**config.mk**
```make
export PLATFORM = ihp-sg13g2
export DESIGN_NAME = sap_clock_ctrl
export DESIGN_NICKNAME = d
export VERILOG_FILES = /design/src/rtl/sap_clk_pkg.sv /design/src/rtl/sap_debounce.sv /design/src/rtl/sap_clock_ctrl.sv
export SDC_FILE = /design/constraint.sdc
export NUM_CORES = 1
export LEC_CHECK = 0
export BUFFER_PORTS_ARGS = -buffer_cell sg13g2_buf_2
export CORE_MARGIN = 20
export CORE_UTILIZATION = 58
export CTS_BUF_LIST = sg13g2_buf_16
export DETAILED_ROUTE_END_ITERATION = 12
export GPL_TIMING_DRIVEN = 1
export PLACE_DENSITY = 0.91
export SYNTH_ARGS = -nofsm -noshare
export SYNTH_HDL_FRONTEND = slang
export SYNTH_SLANG_ARGS = --single-unit
```
**constraint.sdc**
```tcl
create_clock -name sap_base_clock -period 1.51 [get_ports sap_base_clock]
set_input_delay 0.0755 -clock sap_base_clock [delete_from_list [all_inputs] [get_ports sap_base_clock]]
set_output_delay 0.0755 -clock sap_base_clock [all_outputs]
set_load 0.02 [all_outputs]
```
**src/rtl/sap_clk_pkg.sv**
```systemverilog
// sap_clk_pkg: shared types and constants for the SAP clock/control unit.
//   state_t    - control FSM states (MANUAL is the reset state)
//   DEF_*      - default parameter values for sap_clock_ctrl / sap_debounce
//   div_width  - width of the auto/burst divider counter so the longest
//                period (base << max speed) still counts 0..P-1
package sap_clk_pkg;

  typedef enum logic [1:0] {
    MANUAL = 2'd0,
    AUTO   = 2'd1,
    BURST  = 2'd2,
    HALT   = 2'd3
  } state_t;

  localparam int DEF_DEBOUNCE_CYCLES = 25000;
  localparam int DEF_AUTO_DIV_BASE   = 16;
  localparam int DEF_SPEED_W         = 3;
  localparam int DEF_BURST_W         = 4;
  localparam int DEF_CNT_W           = 16;

  function automatic int div_width(input int base, input int speed_w);
    return $clog2(base << ((1 << speed_w) - 1));
  endfunction

endpackage

```
**src/rtl/sap_debounce.sv**
```systemverilog
// sap_debounce: 2-flop synchroniser followed by a stable-level counter.
//   i_clk    - base clock, rising edge
//   i_rst_n  - asynchronous active-low reset
//   i_raw    - raw, asynchronous switch/button level
//   o_db     - debounced level (registered, resets to 0)
// The debounced level follows the synchronised input only after
// DEBOUNCE_CYCLES consecutive samples that differ from the current output,
// so total latency from i_raw to o_db is 2 + DEBOUNCE_CYCLES cycles.
module sap_debounce
  import sap_clk_pkg::*;
#(
  parameter int DEBOUNCE_CYCLES = DEF_DEBOUNCE_CYCLES
) (
  input  logic i_clk,
  input  logic i_rst_n,
  input  logic i_raw,
  output logic o_db
);

  localparam int CW = (DEBOUNCE_CYCLES < 2) ? 1 : $clog2(DEBOUNCE_CYCLES + 1);
  localparam logic [CW-1:0] CNT_LAST = CW'(DEBOUNCE_CYCLES - 1);

  logic          r_sync1;
  logic          r_sync2;
  logic          r_db;
  logic [CW-1:0] r_cnt;

  always_ff @(posedge i_clk or negedge i_rst_n) begin
    if (!i_rst_n) begin
      r_sync1 <= 1'b0;
      r_sync2 <= 1'b0;
      r_db    <= 1'b0;
      r_cnt   <= '0;
    end else begin
      r_sync1 <= i_raw;
      r_sync2 <= r_sync1;
      // Any sample equal to the current output restarts the run, so a
      // glitch shorter than DEBOUNCE_CYCLES never reaches o_db.
      if (r_sync2 != r_db) begin
        if (r_cnt == CNT_LAST) begin
          r_db  <= r_sync2;
          r_cnt <= '0;
        end else begin
          r_cnt <= r_cnt + 1'b1;
        end
      end else begin
        r_cnt <= '0;
      end
    end
  end

  assign o_db = r_db;

endmodule

```
**src/rtl/sap_clock_ctrl.sv**
```systemverilog
// sap_clock_ctrl: single-clock enable generator for the SAP CPU family.
//   sap_base_clock     - sole clock, rising edge
//   sap_CleanStart_pb  - asynchronous active-low reset
//   sap_ManualAuto_sw  - raw switch, 1 = auto, 0 = manual
//   sap_SingleStep_pb  - raw button, a burst starts on its debounced rising edge
//   sap_speed_sel      - period select, P = AUTO_DIV_BASE << speed
//   sap_burst_len      - enables per manual press (0 behaves as 1)
//   sap_hlt            - CPU halt request, synchronous
//   sap_clk_en         - one-cycle CPU enable pulse
//   sap_mode_auto      - debounced mode switch
//   sap_halted         - high while in HALT
//   sap_step_count     - sap_clk_en pulses since reset, wraps
//   o_dbg_state        - current FSM state
// sap_clk_en semantics: a registered single-cycle strobe with no back-pressure;
// every register in the CPU that samples on a cycle with sap_clk_en=1 counts
// as one CPU clock. It is never high on two consecutive cycles because P >= 2.
module sap_clock_ctrl
  import sap_clk_pkg::*;
#(
  parameter int DEBOUNCE_CYCLES = DEF_DEBOUNCE_CYCLES,
  parameter int AUTO_DIV_BASE   = DEF_AUTO_DIV_BASE,
  parameter int SPEED_W         = DEF_SPEED_W,
  parameter int BURST_W         = DEF_BURST_W,
  parameter int CNT_W           = DEF_CNT_W
) (
  input  logic               sap_base_clock,
  input  logic               sap_CleanStart_pb,
  input  logic               sap_ManualAuto_sw,
  input  logic               sap_SingleStep_pb,
  input  logic [SPEED_W-1:0] sap_speed_sel,
  input  logic [BURST_W-1:0] sap_burst_len,
  input  logic               sap_hlt,
  output logic               sap_clk_en,
  output logic               sap_mode_auto,
  output logic               sap_halted,
  output logic [CNT_W-1:0]   sap_step_count,
  output state_t             o_dbg_state
);

  localparam int DIV_W = div_width(AUTO_DIV_BASE, SPEED_W);

  state_t             r_state;
  state_t             w_next_state;
  logic [DIV_W-1:0]   r_div;
  logic [SPEED_W-1:0] r_spd;
  logic [BURST_W-1:0] r_rem;
  logic               r_clk_en;
  logic               r_halted;
  logic [CNT_W-1:0]   r_count;
  logic               r_step_db_q;

  logic               w_mode_db;
  logic               w_step_db;
  logic               w_step_rise;
  logic [DIV_W:0]     w_period;
  logic               w_tick;
  logic               w_pulse;
  logic               w_load_rem;
  logic               w_dec_rem;

  sap_debounce #(.DEBOUNCE_CYCLES(DEBOUNCE_CYCLES)) u_db_mode (
    .i_clk   (sap_base_clock),
    .i_rst_n (sap_CleanStart_pb),
    .i_raw   (sap_ManualAuto_sw),
    .o_db    (w_mode_db)
  );

  sap_debounce #(.DEBOUNCE_CYCLES(DEBOUNCE_CYCLES)) u_db_step (
    .i_clk   (sap_base_clock),
    .i_rst_n (sap_CleanStart_pb),
    .i_raw   (sap_SingleStep_pb),
    .o_db    (w_step_db)
  );

  assign w_step_rise = w_step_db & ~r_step_db_q;

  // Period uses the latched speed so a mid-period change never shortens
  // the period already in progress.
  assign w_period = (DIV_W + 1)'(AUTO_DIV_BASE) << r_spd;
  assign w_tick   = ({1'b0, r_div} == (w_period - 1'b1));

  always_comb begin
    w_next_state = r_state;
    w_pulse      = 1'b0;
    w_load_rem   = 1'b0;
    w_dec_rem    = 1'b0;
    if (sap_hlt) begin
      // Halt beats a coincident tick: no pulse on the way into HALT.
      w_next_state = HALT;
    end else begin
      case (r_state)
        MANUAL: begin
          // Auto beats a simultaneous step edge; the step is dropped.
          if (w_mode_db) begin
            w_next_state = AUTO;
          end else if (w_step_rise) begin
            w_next_state = BURST;
            w_load_rem   = 1'b1;
          end
        end
        AUTO: begin
          if (!w_mode_db) begin
            w_next_state = MANUAL;
          end else begin
            w_pulse = w_tick;
          end
        end
        BURST: begin
          // Mode and step inputs are not looked at until the burst ends.
          if (w_tick) begin
            w_pulse   = 1'b1;
            w_dec_rem = 1'b1;
            if (r_rem <= BURST_W'(1)) begin
              w_next_state = MANUAL;
            end
          end
        end
        HALT: begin
          w_next_state = HALT;
        end
        default: begin
          w_next_state = MANUAL;
        end
      endcase
    end
  end

  always_ff @(posedge sap_base_clock or negedge sap_CleanStart_pb) begin
    if (!sap_CleanStart_pb) begin
      r_state     <= MANUAL;
      r_div       <= '0;
      r_spd       <= '0;
      r_rem       <= '0;
      r_clk_en    <= 1'b0;
      r_halted    <= 1'b0;
      r_count     <= '0;
      r_step_db_q <= 1'b0;
    end else begin
      r_state     <= w_next_state;
      r_clk_en    <= w_pulse;
      r_halted    <= (w_next_state == HALT);
      r_count     <= r_count + CNT_W'(w_pulse);
      r_step_db_q <= w_step_db;

      // Restart the period on any state change so the first pulse after
      // entering AUTO or BURST comes a full P cycles later.
      if (w_next_state != r_state) begin
        r_div <= '0;
      end else if (w_tick) begin
        r_div <= '0;
      end else begin
        r_div <= r_div + 1'b1;
      end

      if (w_tick) begin
        r_spd <= sap_speed_sel;
      end

      if (w_load_rem) begin
        r_rem <= (sap_burst_len == '0) ? BURST_W'(1) : sap_burst_len;
      end else if (w_dec_rem) begin
        r_rem <= r_rem - 1'b1;
      end
    end
  end

  assign sap_clk_en     = r_clk_en;
  assign sap_mode_auto  = w_mode_db;
  assign sap_halted     = r_halted;
  assign sap_step_count = r_count;
  assign o_dbg_state    = r_state;

endmodule

```
**ihp-sg13g2_excerpts/config.mk**
```make
# Some lines of ihp-sg13g2/config.mk
# The design's config.mk overrides what is set with ?=.
export DONT_USE_CELLS += \
sg13g2_lgcp_1 \
sg13g2_sighold \
sg13g2_slgcp_1 \
sg13g2_dfrbp_2
export CORE_MARGIN ?= 17.5
export PLACE_DENSITY ?= 0.65
export MIN_ROUTING_LAYER    ?= Metal2
export MAX_ROUTING_LAYER    ?= Metal5
```
**ihp-sg13g2_excerpts/tech.lef**
```lef
# Some lines of ihp-sg13g2/lef/sg13g2_tech.lef
LAYER Metal1
  TYPE ROUTING ;
  DIRECTION HORIZONTAL ;
  PITCH 0.42 ;
  WIDTH 0.16 ;
END Metal1
LAYER Metal2
  TYPE ROUTING ;
  DIRECTION VERTICAL ;
  PITCH 0.48 ;
  WIDTH 0.20 ;
END Metal2
LAYER Metal3
  TYPE ROUTING ;
  DIRECTION HORIZONTAL ;
  PITCH 0.42 ;
  WIDTH 0.20 ;
END Metal3
LAYER Metal4
  TYPE ROUTING ;
  DIRECTION VERTICAL ;
  PITCH 0.48 ;
  WIDTH 0.20 ;
END Metal4
LAYER Metal5
  TYPE ROUTING ;
  DIRECTION HORIZONTAL ;
  PITCH 0.42 ;
  WIDTH 0.20 ;
END Metal5
# Some lines of ihp-sg13g2/lef/sg13g2_stdcell.lef
SITE CoreSite
  CLASS CORE ;
  SIZE 0.48 BY 3.78 ;
END CoreSite
```
**ihp-sg13g2_excerpts/setRC.tcl**
```tcl
# Some lines of ihp-sg13g2/setRC.tcl
# Resistance in kohm and capacitance in pF, per um of wire. Final timing uses extracted values instead.
set_layer_rc -layer Metal2 -resistance 2.53519E-03 -capacitance 1.69121E-04
set_layer_rc -layer Metal3 -resistance 1.54329E-03 -capacitance 1.82832E-04
set_layer_rc -layer Metal4 -resistance 6.31424E-04 -capacitance 1.66454E-04
set_layer_rc -layer Metal5 -resistance 6.84051E-04 -capacitance 8.57431E-05
set_wire_rc -signal -resistance 2.07259E-03 -capacitance 1.73072E-04
set_wire_rc -clock -resistance 2.48603E-03 -capacitance 1.44812E-04
```
**ihp-sg13g2_excerpts/cells.lib**
```liberty
/* Excerpt of the cell library that the flow read, with its values unchanged. It holds, for a
   selection of cell families, the type with the most instances after synthesis. It also covers part
   of the worst setup path after layout. Some of that path's arcs have their delay table, with only
   the index points near the path's slews and loads. Where several tables fit an arc's edges, the
   slowest sets its delay; tables that set no delay on this path are left out. Further tables are
   examples, with their first few index points only. Everything else is left out. */
/* ihp-sg13g2/lib/sg13g2_stdcell_typ_1p20V_25C.lib */
library (sg13g2_stdcell_typ_1p20V_25C) {
  delay_model : table_lookup;
  capacitive_load_unit (1,pf);
  leakage_power_unit : "1pW";
  time_unit : "1ns";
  voltage_unit : "1V";
  nom_temperature : 25;
  nom_voltage : 1.2;
  operating_conditions (sg13g2_stdcell_typ_1p20V_25C) {
    process : 1;
    temperature : 25;
    voltage : 1.2;
  }
  power_lut_template (POWER_7x7ds1) {
    variable_1 : input_transition_time;
    variable_2 : total_output_net_capacitance;
  }
  lu_table_template (TIMING_DELAY_7x7ds1) {
    variable_1 : input_net_transition;
    variable_2 : total_output_net_capacitance;
  }
  power_lut_template (passive_POWER_7x1ds1) {
    variable_1 : input_transition_time;
  }
  cell (sg13g2_and4_2) {
    area : 16.3296;
    pin (X) {
      direction : "output";
      function : "(A*B*C*D)";
      timing () {
        related_pin : "D";
        timing_sense : positive_unate;
        timing_type : combinational;
        cell_rise (TIMING_DELAY_7x7ds1) {
          index_1 ("0.0966, 0.174");
          index_2 ("0.001, 0.0468, 0.078");
          values ( \
            "0.1966, 0.295924, 0.343739", \
            "0.218312, 0.318436, 0.366087" \
          );
        }
      }
    }
    pin (A) {
      direction : "input";
      capacitance : 0.00237367;
    }
    pin (B) {
      direction : "input";
      capacitance : 0.00249258;
    }
    pin (C) {
      direction : "input";
      capacitance : 0.00249039;
    }
    pin (D) {
      direction : "input";
      capacitance : 0.0024971;
    }
  }
  cell (sg13g2_buf_2) {
    area : 9.072;
    pin (X) {
      direction : "output";
      function : "A";
      timing () {
        related_pin : "A";
        timing_sense : positive_unate;
        timing_type : combinational;
        cell_rise (TIMING_DELAY_7x7ds1) {
          index_1 ("0.0966, 0.174");
          index_2 ("0.001, 0.0468");
          values ( \
            "0.0935084, 0.164723", \
            "0.117733, 0.190429" \
          );
        }
      }
    }
    pin (A) {
      direction : "input";
      capacitance : 0.00261926;
    }
  }
  cell (sg13g2_dfrbpq_1) {
    area : 48.9888;
    cell_leakage_power : 510.516;
    pin (Q) {
      direction : "output";
      function : "IQ";
      timing () {
        related_pin : "CLK";
        timing_sense : non_unate;
        timing_type : rising_edge;
        cell_rise (TIMING_DELAY_7x7ds1) {
          index_1 ("0.0186, 0.0966");
          index_2 ("0.0234, 0.039");
          values ( \
            "0.221556, 0.264872", \
            "0.259702, 0.303134" \
          );
        }
      }
    }
    pin (CLK) {
      direction : "input";
      capacitance : 0.00276968;
      internal_power () {
        rise_power (passive_POWER_7x1ds1) {
          index_1 ("0.0186, 0.0966, 0.174");
          values ( \
            "0.0110468, 0.0106605, 0.0106869" \
          );
        }
      }
    }
    pin (D) {
      direction : "input";
      capacitance : 0.00141962;
    }
    pin (RESET_B) {
      direction : "input";
      capacitance : 0.00508666;
    }
    ff (IQ,IQN) {
      clear : "RESET_B'";
      clocked_on : "CLK";
      next_state : "D";
    }
  }
  cell (sg13g2_nand4_1) {
    area : 10.8864;
    pin (Y) {
      direction : "output";
      function : "!(A*B*C*D)";
      timing () {
        related_pin : "B";
        timing_sense : negative_unate;
        timing_type : combinational;
        cell_fall (TIMING_DELAY_7x7ds1) {
          index_1 ("0.0186, 0.0966, 0.174");
          index_2 ("0.001, 0.0234");
          values ( \
            "0.0712232, 0.249198", \
            "0.0971045, 0.281225", \
            "0.115536, 0.311595" \
          );
        }
      }
    }
    pin (A) {
      direction : "input";
      capacitance : 0.00287103;
    }
    pin (B) {
      direction : "input";
      capacitance : 0.00301034;
    }
    pin (C) {
      direction : "input";
      capacitance : 0.00302907;
    }
    pin (D) {
      direction : "input";
      capacitance : 0.00299934;
    }
  }
  cell (sg13g2_nor2_1) {
    area : 7.2576;
    cell_leakage_power : 82.9235;
    pin (Y) {
      direction : "output";
      function : "!(A+B)";
    }
    pin (A) {
      direction : "input";
      capacitance : 0.00304068;
    }
    pin (B) {
      direction : "input";
      capacitance : 0.00291906;
    }
  }
  cell (sg13g2_o21ai_1) {
    area : 9.072;
    pin (Y) {
      direction : "output";
      function : "!((A1+A2)*B1)";
      timing () {
        related_pin : "B1";
        timing_sense : negative_unate;
        timing_type : combinational;
        when : "(!A1 * A2)";
        cell_fall (TIMING_DELAY_7x7ds1) {
          index_1 ("0.0186, 0.0966");
          index_2 ("0.001, 0.0234");
          values ( \
            "0.0305325, 0.125421", \
            "0.0513187, 0.164905" \
          );
        }
      }
    }
    pin (A1) {
      direction : "input";
      capacitance : 0.00337155;
    }
    pin (A2) {
      direction : "input";
      capacitance : 0.0033406;
    }
    pin (B1) {
      direction : "input";
      capacitance : 0.00320963;
    }
  }
  cell (sg13g2_or4_1) {
    area : 14.5152;
    pin (X) {
      direction : "output";
      function : "(A+B+C+D)";
      timing () {
        related_pin : "A";
        timing_sense : positive_unate;
        timing_type : combinational;
        cell_fall (TIMING_DELAY_7x7ds1) {
          index_1 ("0.0186, 0.0966");
          index_2 ("0.001, 0.0234, 0.039");
          values ( \
            "0.186325, 0.273292, 0.314355", \
            "0.21251, 0.299456, 0.341238" \
          );
        }
      }
    }
    pin (A) {
      direction : "input";
      capacitance : 0.00258785;
    }
    pin (B) {
      direction : "input";
      capacitance : 0.00249715;
    }
    pin (C) {
      direction : "input";
      capacitance : 0.00246439;
    }
    pin (D) {
      direction : "input";
      capacitance : 0.00238229;
    }
  }
  cell (sg13g2_xnor2_1) {
    area : 14.5152;
    cell_leakage_power : 194.767;
    pin (Y) {
      direction : "output";
      function : "!(A^B)";
      timing () {
        related_pin : "B";
        timing_sense : positive_unate;
        timing_type : combinational;
        when : "A";
        cell_fall (TIMING_DELAY_7x7ds1) {
          index_1 ("0.0966, 0.174");
          index_2 ("0.001, 0.0234, 0.039");
          values ( \
            "0.103958, 0.197621, 0.261463", \
            "0.124748, 0.219568, 0.283388" \
          );
        }
      }
      internal_power () {
        related_pin : "B";
        rise_power (POWER_7x7ds1) {
          index_1 ("0.0186, 0.0966, 0.174");
          index_2 ("0.001, 0.0234, 0.039");
          values ( \
            "0.00795466, 0.0079216, 0.00774113", \
            "0.00761747, 0.00777512, 0.00773681", \
            "0.00762305, 0.00778906, 0.00773407" \
          );
        }
      }
    }
    pin (A) {
      direction : "input";
      capacitance : 0.00562179;
    }
    pin (B) {
      direction : "input";
      capacitance : 0.00508831;
    }
  }
}
```
# [Yosys cells after proc, flatten, opt, wreduce, memory -nomap -nowiden]
# Cells that the tools add are included.
[word_totals] register_bits=75 inputBits=12 output_inout_bits=21 word_cells=67
[op_classes] n_addsub=6 n_lt_le_gt_ge=1 n_eq_ne=10 shifts=1 n_mux=26 n_bitwise=2 reduce_logical=5
[op_table] op="$mux 15" n=4
[op_table] op="$add 15x1->15 const B" n=2
[op_table] op="$eq 15x15->1 const B" n=2
[op_table] op="$mux 11" n=2
[op_table] op="$add 16x1->16" n=1
[op_table] op="$eq 11x12->1" n=1
[op_table] op="$mux 2" n=6
[op_table] op="$mux 4" n=3
[op_table] op="$shl 5x3->12 const A" n=1
[op_table] op="$sub 12x1->12 const B" n=1
[op_table] op="$add 11x1->11 const B" n=1
[op_table] op="$mux 1" n=9
[op_table] op="$pmux 2 s4" n=1
[op_table] op="$eq 2x2->1 const B" n=3
[op_table] op="$le 4x1->1 const B" n=1
[op_table] op="$logic_not 4->1" n=1
[op_table] op="$reduce_and 2->1" n=2
[op_table] op="$sub 4x1->4 const B" n=1
[op_table] op="$eq 2x1->1 const B" n=1
[op_table] op="$logic_not 2->1" n=1
[op_table] op="$ne 1x1->1" n=2
[op_table] op="$ne 2x2->1" n=1
[op_table] op="$pmux 1 s2" n=1
[op_table] op="$reduce_bool 2->1" n=1
[op_table] op="other kinds (2)" n=2

# [Depth between registers and ports, before layout]
[logic_depth] word_depth=8 ltp_mapped=8 ltp_nobuf=6

# [Hierarchy]
# Synthesis repeated with hierarchy kept, for this count alone.
[hier_totals] hier_cells=360 hier_area_um2=6557.1
[modules_own_cells] module="sap_clock_ctrl" n_inst=1 cells_per_inst=196 area_per_inst_um2=3512.6 seq_area_each_um2=1910.6
[modules_own_cells] module="sap_debounce" n_inst=2 cells_per_inst=82 area_per_inst_um2=1522.3 seq_area_each_um2=881.8

# [Worst setup path before layout]
# OpenSTA, ideal clock, no wires.
[synth_timing] path_kind="reg2reg" startpoint="register r_div[1]" endpoint="register r_count[8] (netlist: sap_step_count[8])" setup_ns=0.126 arrival_time_ns=1.214 t_required_ns=1.384 path_slack_ns=0.171 stages_incl_launch_ff=9 n_path_buf=2 synth_period_minus_slack_ns=1.339 path_cell_list="dfrbpq_1 > and4_2 > o21ai_1 > or4_1 > buf_2 > nor3_2 > buf_2 > nand3_1 > xnor2_1"
[synth_via] elab_chain_len=5 word_cells_on_any_way=6 cone_classes="1 x add/sub; 1 x eq/ne; 4 x mux"
[synth_lines] item="start, declared" line="sap_clock_ctrl.sv:44" rtl="logic [DIV_W-1:0] r_div;"
[synth_lines] item="start signal, assigned" line="sap_clock_ctrl.sv:152" rtl="r_div <= r_div + 1'b1;"
[synth_lines] item="$eq 11x12->1 (*)" line="sap_clock_ctrl.sv:80" rtl="assign w_tick = ({1'b0, r_div} == (w_period - 1'b1));"
[synth_lines] item="$mux 1 (on tied branches)" line="sap_clock_ctrl.sv:110, sap_clock_ctrl.sv:102"
[synth_lines] item="$pmux 1 s2 (*)" line="sap_clock_ctrl.sv:91" rtl="case (r_state)"
[synth_lines] item="$mux 1 (*)" line="sap_clock_ctrl.sv:87" rtl="if (sap_hlt) begin"
[synth_lines] item="$add 16x1->16 (*)" line="sap_clock_ctrl.sv:142" rtl="r_count <= r_count + CNT_W'(w_pulse);"
[synth_lines] item="end signal, assigned" line="sap_clock_ctrl.sv:142"
[synth_lines] item="end, declared" line="sap_clock_ctrl.sv:49" rtl="logic [CNT_W-1:0] r_count;"
# Mark *: on every way between the ends. The rest lies on a longest branch, timed or not.
# A chain may end at the register's enable or synchronous reset.

# [Worst setup path in the final report]
[layout_timing] startpoint="register r_div[0]" endpoint="register r_count[13] (netlist: sap_step_count[13])"
# The elaborated chain is that of the path after synthesis.

# [The excerpt's cells in the synthesized netlist]
[synth_cells_by_type] cell_type="dfrbpq_1" n=75 total_area_um2=3674.2
[synth_cells_by_type] cell_type="nor2_1" n=52 total_area_um2=377.4
[synth_cells_by_type] cell_type="xnor2_1" n=38 total_area_um2=551.6
[synth_cells_by_type] cell_type="nand4_1" n=13 total_area_um2=141.5
[synth_cells_by_type] cell_type="o21ai_1" n=13 total_area_um2=117.9
[synth_cells_by_type] cell_type="buf_2" n=2 total_area_um2=18.1
[synth_cells_by_type] cell_type="and4_2" n=1 total_area_um2=16.3
[synth_cells_by_type] cell_type="or4_1" n=1 total_area_um2=14.5
[synth_cells_by_type] cell_type="types not in the excerpt (21)" n=144 total_area_um2=1458.7
[synth_cells_by_type] cell_type="all cells" n=339 total_area_um2=6370.3

# [Slew, load and delay along the final worst setup path]
# Extracted parasitics: loads include the wires, and delays are computed at the effective capacitance, not at the whole load.
[layout_path_start] path_kind="reg2reg" launch_clock_arrival_ns=0.2027
[layout_path_arcs] cell_type="dfrbpq_1" arc="CLK to Q" edge_in_out="rise to rise" wire_delay_in_ns=0.0000 input_transition_ns=0.0225 fanout=6 output_load_pF=0.0282 cell_delay_ns=0.2367
[layout_path_arcs] cell_type="and4_2" arc="D to X" edge_in_out="rise to rise" wire_delay_in_ns=0.0005 input_transition_ns=0.1203 fanout=4 output_load_pF=0.0176 cell_delay_ns=0.2393
[layout_path_arcs] cell_type="o21ai_1" arc="B1 to Y" edge_in_out="rise to fall" wire_delay_in_ns=0.0002 input_transition_ns=0.0684 fanout=1 output_load_pF=0.0044 cell_delay_ns=0.0602
[layout_path_arcs] cell_type="or4_1" arc="A to X" edge_in_out="fall to fall" wire_delay_in_ns=0.0000 input_transition_ns=0.0551 fanout=3 output_load_pF=0.0128 cell_delay_ns=0.2444
[layout_path_arcs] cell_type="nor3_2" arc="A to Y" edge_in_out="fall to rise" wire_delay_in_ns=0.0001 input_transition_ns=0.0728 fanout=4 output_load_pF=0.0183 cell_delay_ns=0.1649
[layout_path_arcs] cell_type="buf_2" arc="A to X" edge_in_out="rise to rise" wire_delay_in_ns=0.0002 input_transition_ns=0.1572 fanout=6 output_load_pF=0.0277 cell_delay_ns=0.1545
[layout_path_arcs] cell_type="nand4_1" arc="B to Y" edge_in_out="rise to fall" wire_delay_in_ns=0.0003 input_transition_ns=0.0689 fanout=1 output_load_pF=0.0074 cell_delay_ns=0.1396
[layout_path_arcs] cell_type="xnor2_1" arc="B to Y" edge_in_out="fall to fall" wire_delay_in_ns=0.0001 input_transition_ns=0.1283 fanout=1 output_load_pF=0.0040 cell_delay_ns=0.1250
[layout_capture] arrival_time_ns=1.5687 t_required_ns=1.6000 path_slack_ns=0.0313

==> flow_summary.toml <==
[hold_path]
hold_class = "in -> reg"

[setup_path]
crit_type = "reg -> reg"
arrival_ps = 1570
endpoint_kind = "flip-flop"
required_ps = 1600
critPathMaxFanout = 6
cp-start-kind = "flip-flop"

[floorplan]
num_rows = 27
dieArea_um2 = 21000
tapCellCount = 0
die_h_um = 145
initial_core_util_pct = 59.7
ioPinCount = 33
core_um2 = 10700
fp.dieW_um = 145

[global_route]
grt_max_degree = 17
grt_pass1_vias = 2616
grt_pass1_wl_um = 15900
grt_usage_pct = 6.58
overflow = 0
antenna_found_initial = 0

[placement]
dp_slack_ps = 17.8
gp_congestion = 0.523
numPortBuffers = 32
dp.final_hpwl_um = 7210
dp_cells = 393

[timing]
drv_fanout = 1
setup_slack_ps = 31.3
finalSetupTns_ps = 0
maxSlewHeadroom_pct = 87.4
rsz0062_at_grt = "no"
period_needed_ps = 1480
period_share_pct = 97.9
fmax_ghz = 0.676
hold_viol_final = 0
skew_ps = 10.8
worst_slew_pin_slew_ps = 316
setup_viol = 0
slew_violations = 0

[pwr]
power.density_nw_per_um2 = 653
finalPower_uw = 5020
ir_drop_mv = 5.35
power.leakage_uw = 0.244

[yosys]
yosysSeqAreaShare_pct = 57.7
avgSynthCellArea_um2 = 18.8
yosysWarnings = 1
syn_inst = 339
ys_ff_latch = 75
synth_fp_nets = 351
ys_types = 29
synth_area_um2 = 6370

[routing]
wl_metal4_um = 348
drt_iter0_drc = 114
highest_layer = "Metal5"
drc = 0
vias_per_cell = 6.16
metal3_length_um = 3760
postRouteAntennaNets = 0
wire_per_inst_um = 22.9
wl_metal2_um = 5530
routed_wl_um = 9650
dr.pass1.iters = 4
route.vias.total = 2601

[clocking]
clk_latency_ps = 210
path_clk_slew_ps = 20
clockRootBuffer = "buf_16"
clockBufferDepth = 2
h-tree-depth = 4
cts-buffers-inserted = 17
cts_sinks = 75
cts_tree = "built"

[outcome]
status = "complete, but fails checks"
violations = "fanout limit"

[finish]
fin_cells = 422
nets = 431
drive_gt1_share_pct = 13.3
area_growth_pct = 20.8
antennaDiodeCount = 0

[flow_run]
drv_cap = 0
-- what timing repair did --
action,4_1_cts,5_1_grt
setup buffers,0,4
resized for setup,0,6
setup endpoints to repair,0,21
hold buffers,2,1
endpoints found under the hold margin,2,1
-- cell usage in the layout (no fill, tap or decap), types with 2 or more instances in the layout --
cell type,count
a21o_1,2
a21oi_1,6
a22oi_1,2
and2_1,8
and4_1,6
buf_1,29
buf_16,17
buf_2,33
buf_4,2
dfrbpq_1,75
dlygate4sd3_1,3
inv_1,13
mux2_1,2
nand2_1,26
nand2b_1,11
nand3_1,21
nand3b_1,2
nand4_1,13
nor2_1,52
nor3_1,7
nor4_1,9
o21ai_1,13
or2_1,3
xnor2_1,38
xor2_1,22
-- state kept, by name (all words and copies together) (netlist names), 2 cells and up --
| signal | count |
|---|---|
| r_spd | 3 |
| o_dbg_state | 2 |
| u_db_mode.r_cnt | 15 |
| sap_step_count | 16 |
| r_rem | 4 |
| r_div | 11 |
| u_db_step.r_cnt | 15 |
-- routing by layer --
| metal | vias to the layer above | global-route usage (%) |
|---|---|---|
| Metal1 | 1375 | - |
| Metal2 | 1154 | 18.1 |
| Metal3 | 70 | 9.31 |
| Metal4 | 2 | 0 |
| Metal5 | - | 0 |
-- power by group --
group          switching [uW]  internal [uW]
clock                     621           1630
combinational            46.2           30.8
sequential               14.1           2680
total                     681           4340
-- path summary, 6_finish.rpt --
| check | slack (ps) | start | cells past startpoint | to |
|---|---|---|---|---|
| max | 30 | r_div[0]$_DFF_PN0_ | 7 | sap_step_count[13]$_DFF_PN0_ |
| min reg2reg | 190 | u_db_mode.r_sync1$_DFF_PN0_ | 0 | u_db_mode.r_sync2$_DFF_PN0_ |
| min | 50 | sap_burst_len[3] | 3 | r_rem[3]$_DFFE_PN0P_ |
| max in group asynchronous | 960 | sap_CleanStart_pb | 3 | u_db_mode.r_cnt[8]$_DFF_PN0_ |
| max reg2reg | 30 | r_div[0]$_DFF_PN0_ | 7 | sap_step_count[13]$_DFF_PN0_ |
| min in group asynchronous | 240 | sap_CleanStart_pb | 2 | sap_step_count[9]$_DFF_PN0_ |
-- Yosys cell counts --
cell type	instances	area share, %
nor4_1	9	1.5
a21o_1	2	0.40
nand4_1	13	2.2
nor3_1	7	1.0
nor2_1	52	5.9
and4_1	6	1.4
o21ai_1	13	1.9
buf_2	2	0.28
nand2b_1	11	1.6
nand3_1	21	3.0
nand2_1	26	3.0
and4_2	1	0.26
dfrbpq_1	75	58
nand3b_1	2	0.40
and2_1	8	1.1
xor2_1	22	5.0
a22oi_1	2	0.34
nor3_2	1	0.26
buf_8	1	0.37
and3_2	1	0.20
buf_1	3	0.34
xnor2_1	38	8.7
and3_1	1	0.20
or4_1	1	0.23
inv_1	8	0.68
mux2_1	2	0.57
nor2b_1	1	0.14
a21oi_1	6	0.85
or2_1	4	0.57
-- per-stage QoR --
stage / util, % / hold WS (ps) / cell area (um2)
finish: 72.1 / 50.1 / 7690
detailed placement: 63.7 / 167 / 6800
floorplan: - / 108 / 6370
CTS: 71.5 / 23.5 / 7630
global route: 72.1 / 4.30 / 7690
global placement: 63.7 / 167 / 6800
-- layout make-up --
cell class                      count  area, um2
Inverter                            8       43.5
Sequential cell                    75       3670
Multi-Input combinational cell    250       2590
Clock inverter                      5       27.2
Fill cell                         448       2980
Timing Repair Buffer               67        588
Clock buffer                       17        771
-- worst max-delay path, stage by stage (launching register included) --
cell and delay (ps):
dfrbpq_1 240, and4_2 240, o21ai_1 60, or4_1 240
nor3_2 160, buf_2 150, nand4_1 140, xnor2_1 120
-- cells by family after synthesis --
family | share of synthesized area, %
multiplexers | 0.570
XOR/XNOR | 13.7
AO/OA/AOI/OAI | 3.45
AND/OR/NAND/NOR | 23.0
flip-flops | 57.7
buffers and inverters | 1.68
No activity file was read; power rests on OpenSTA's default activity.
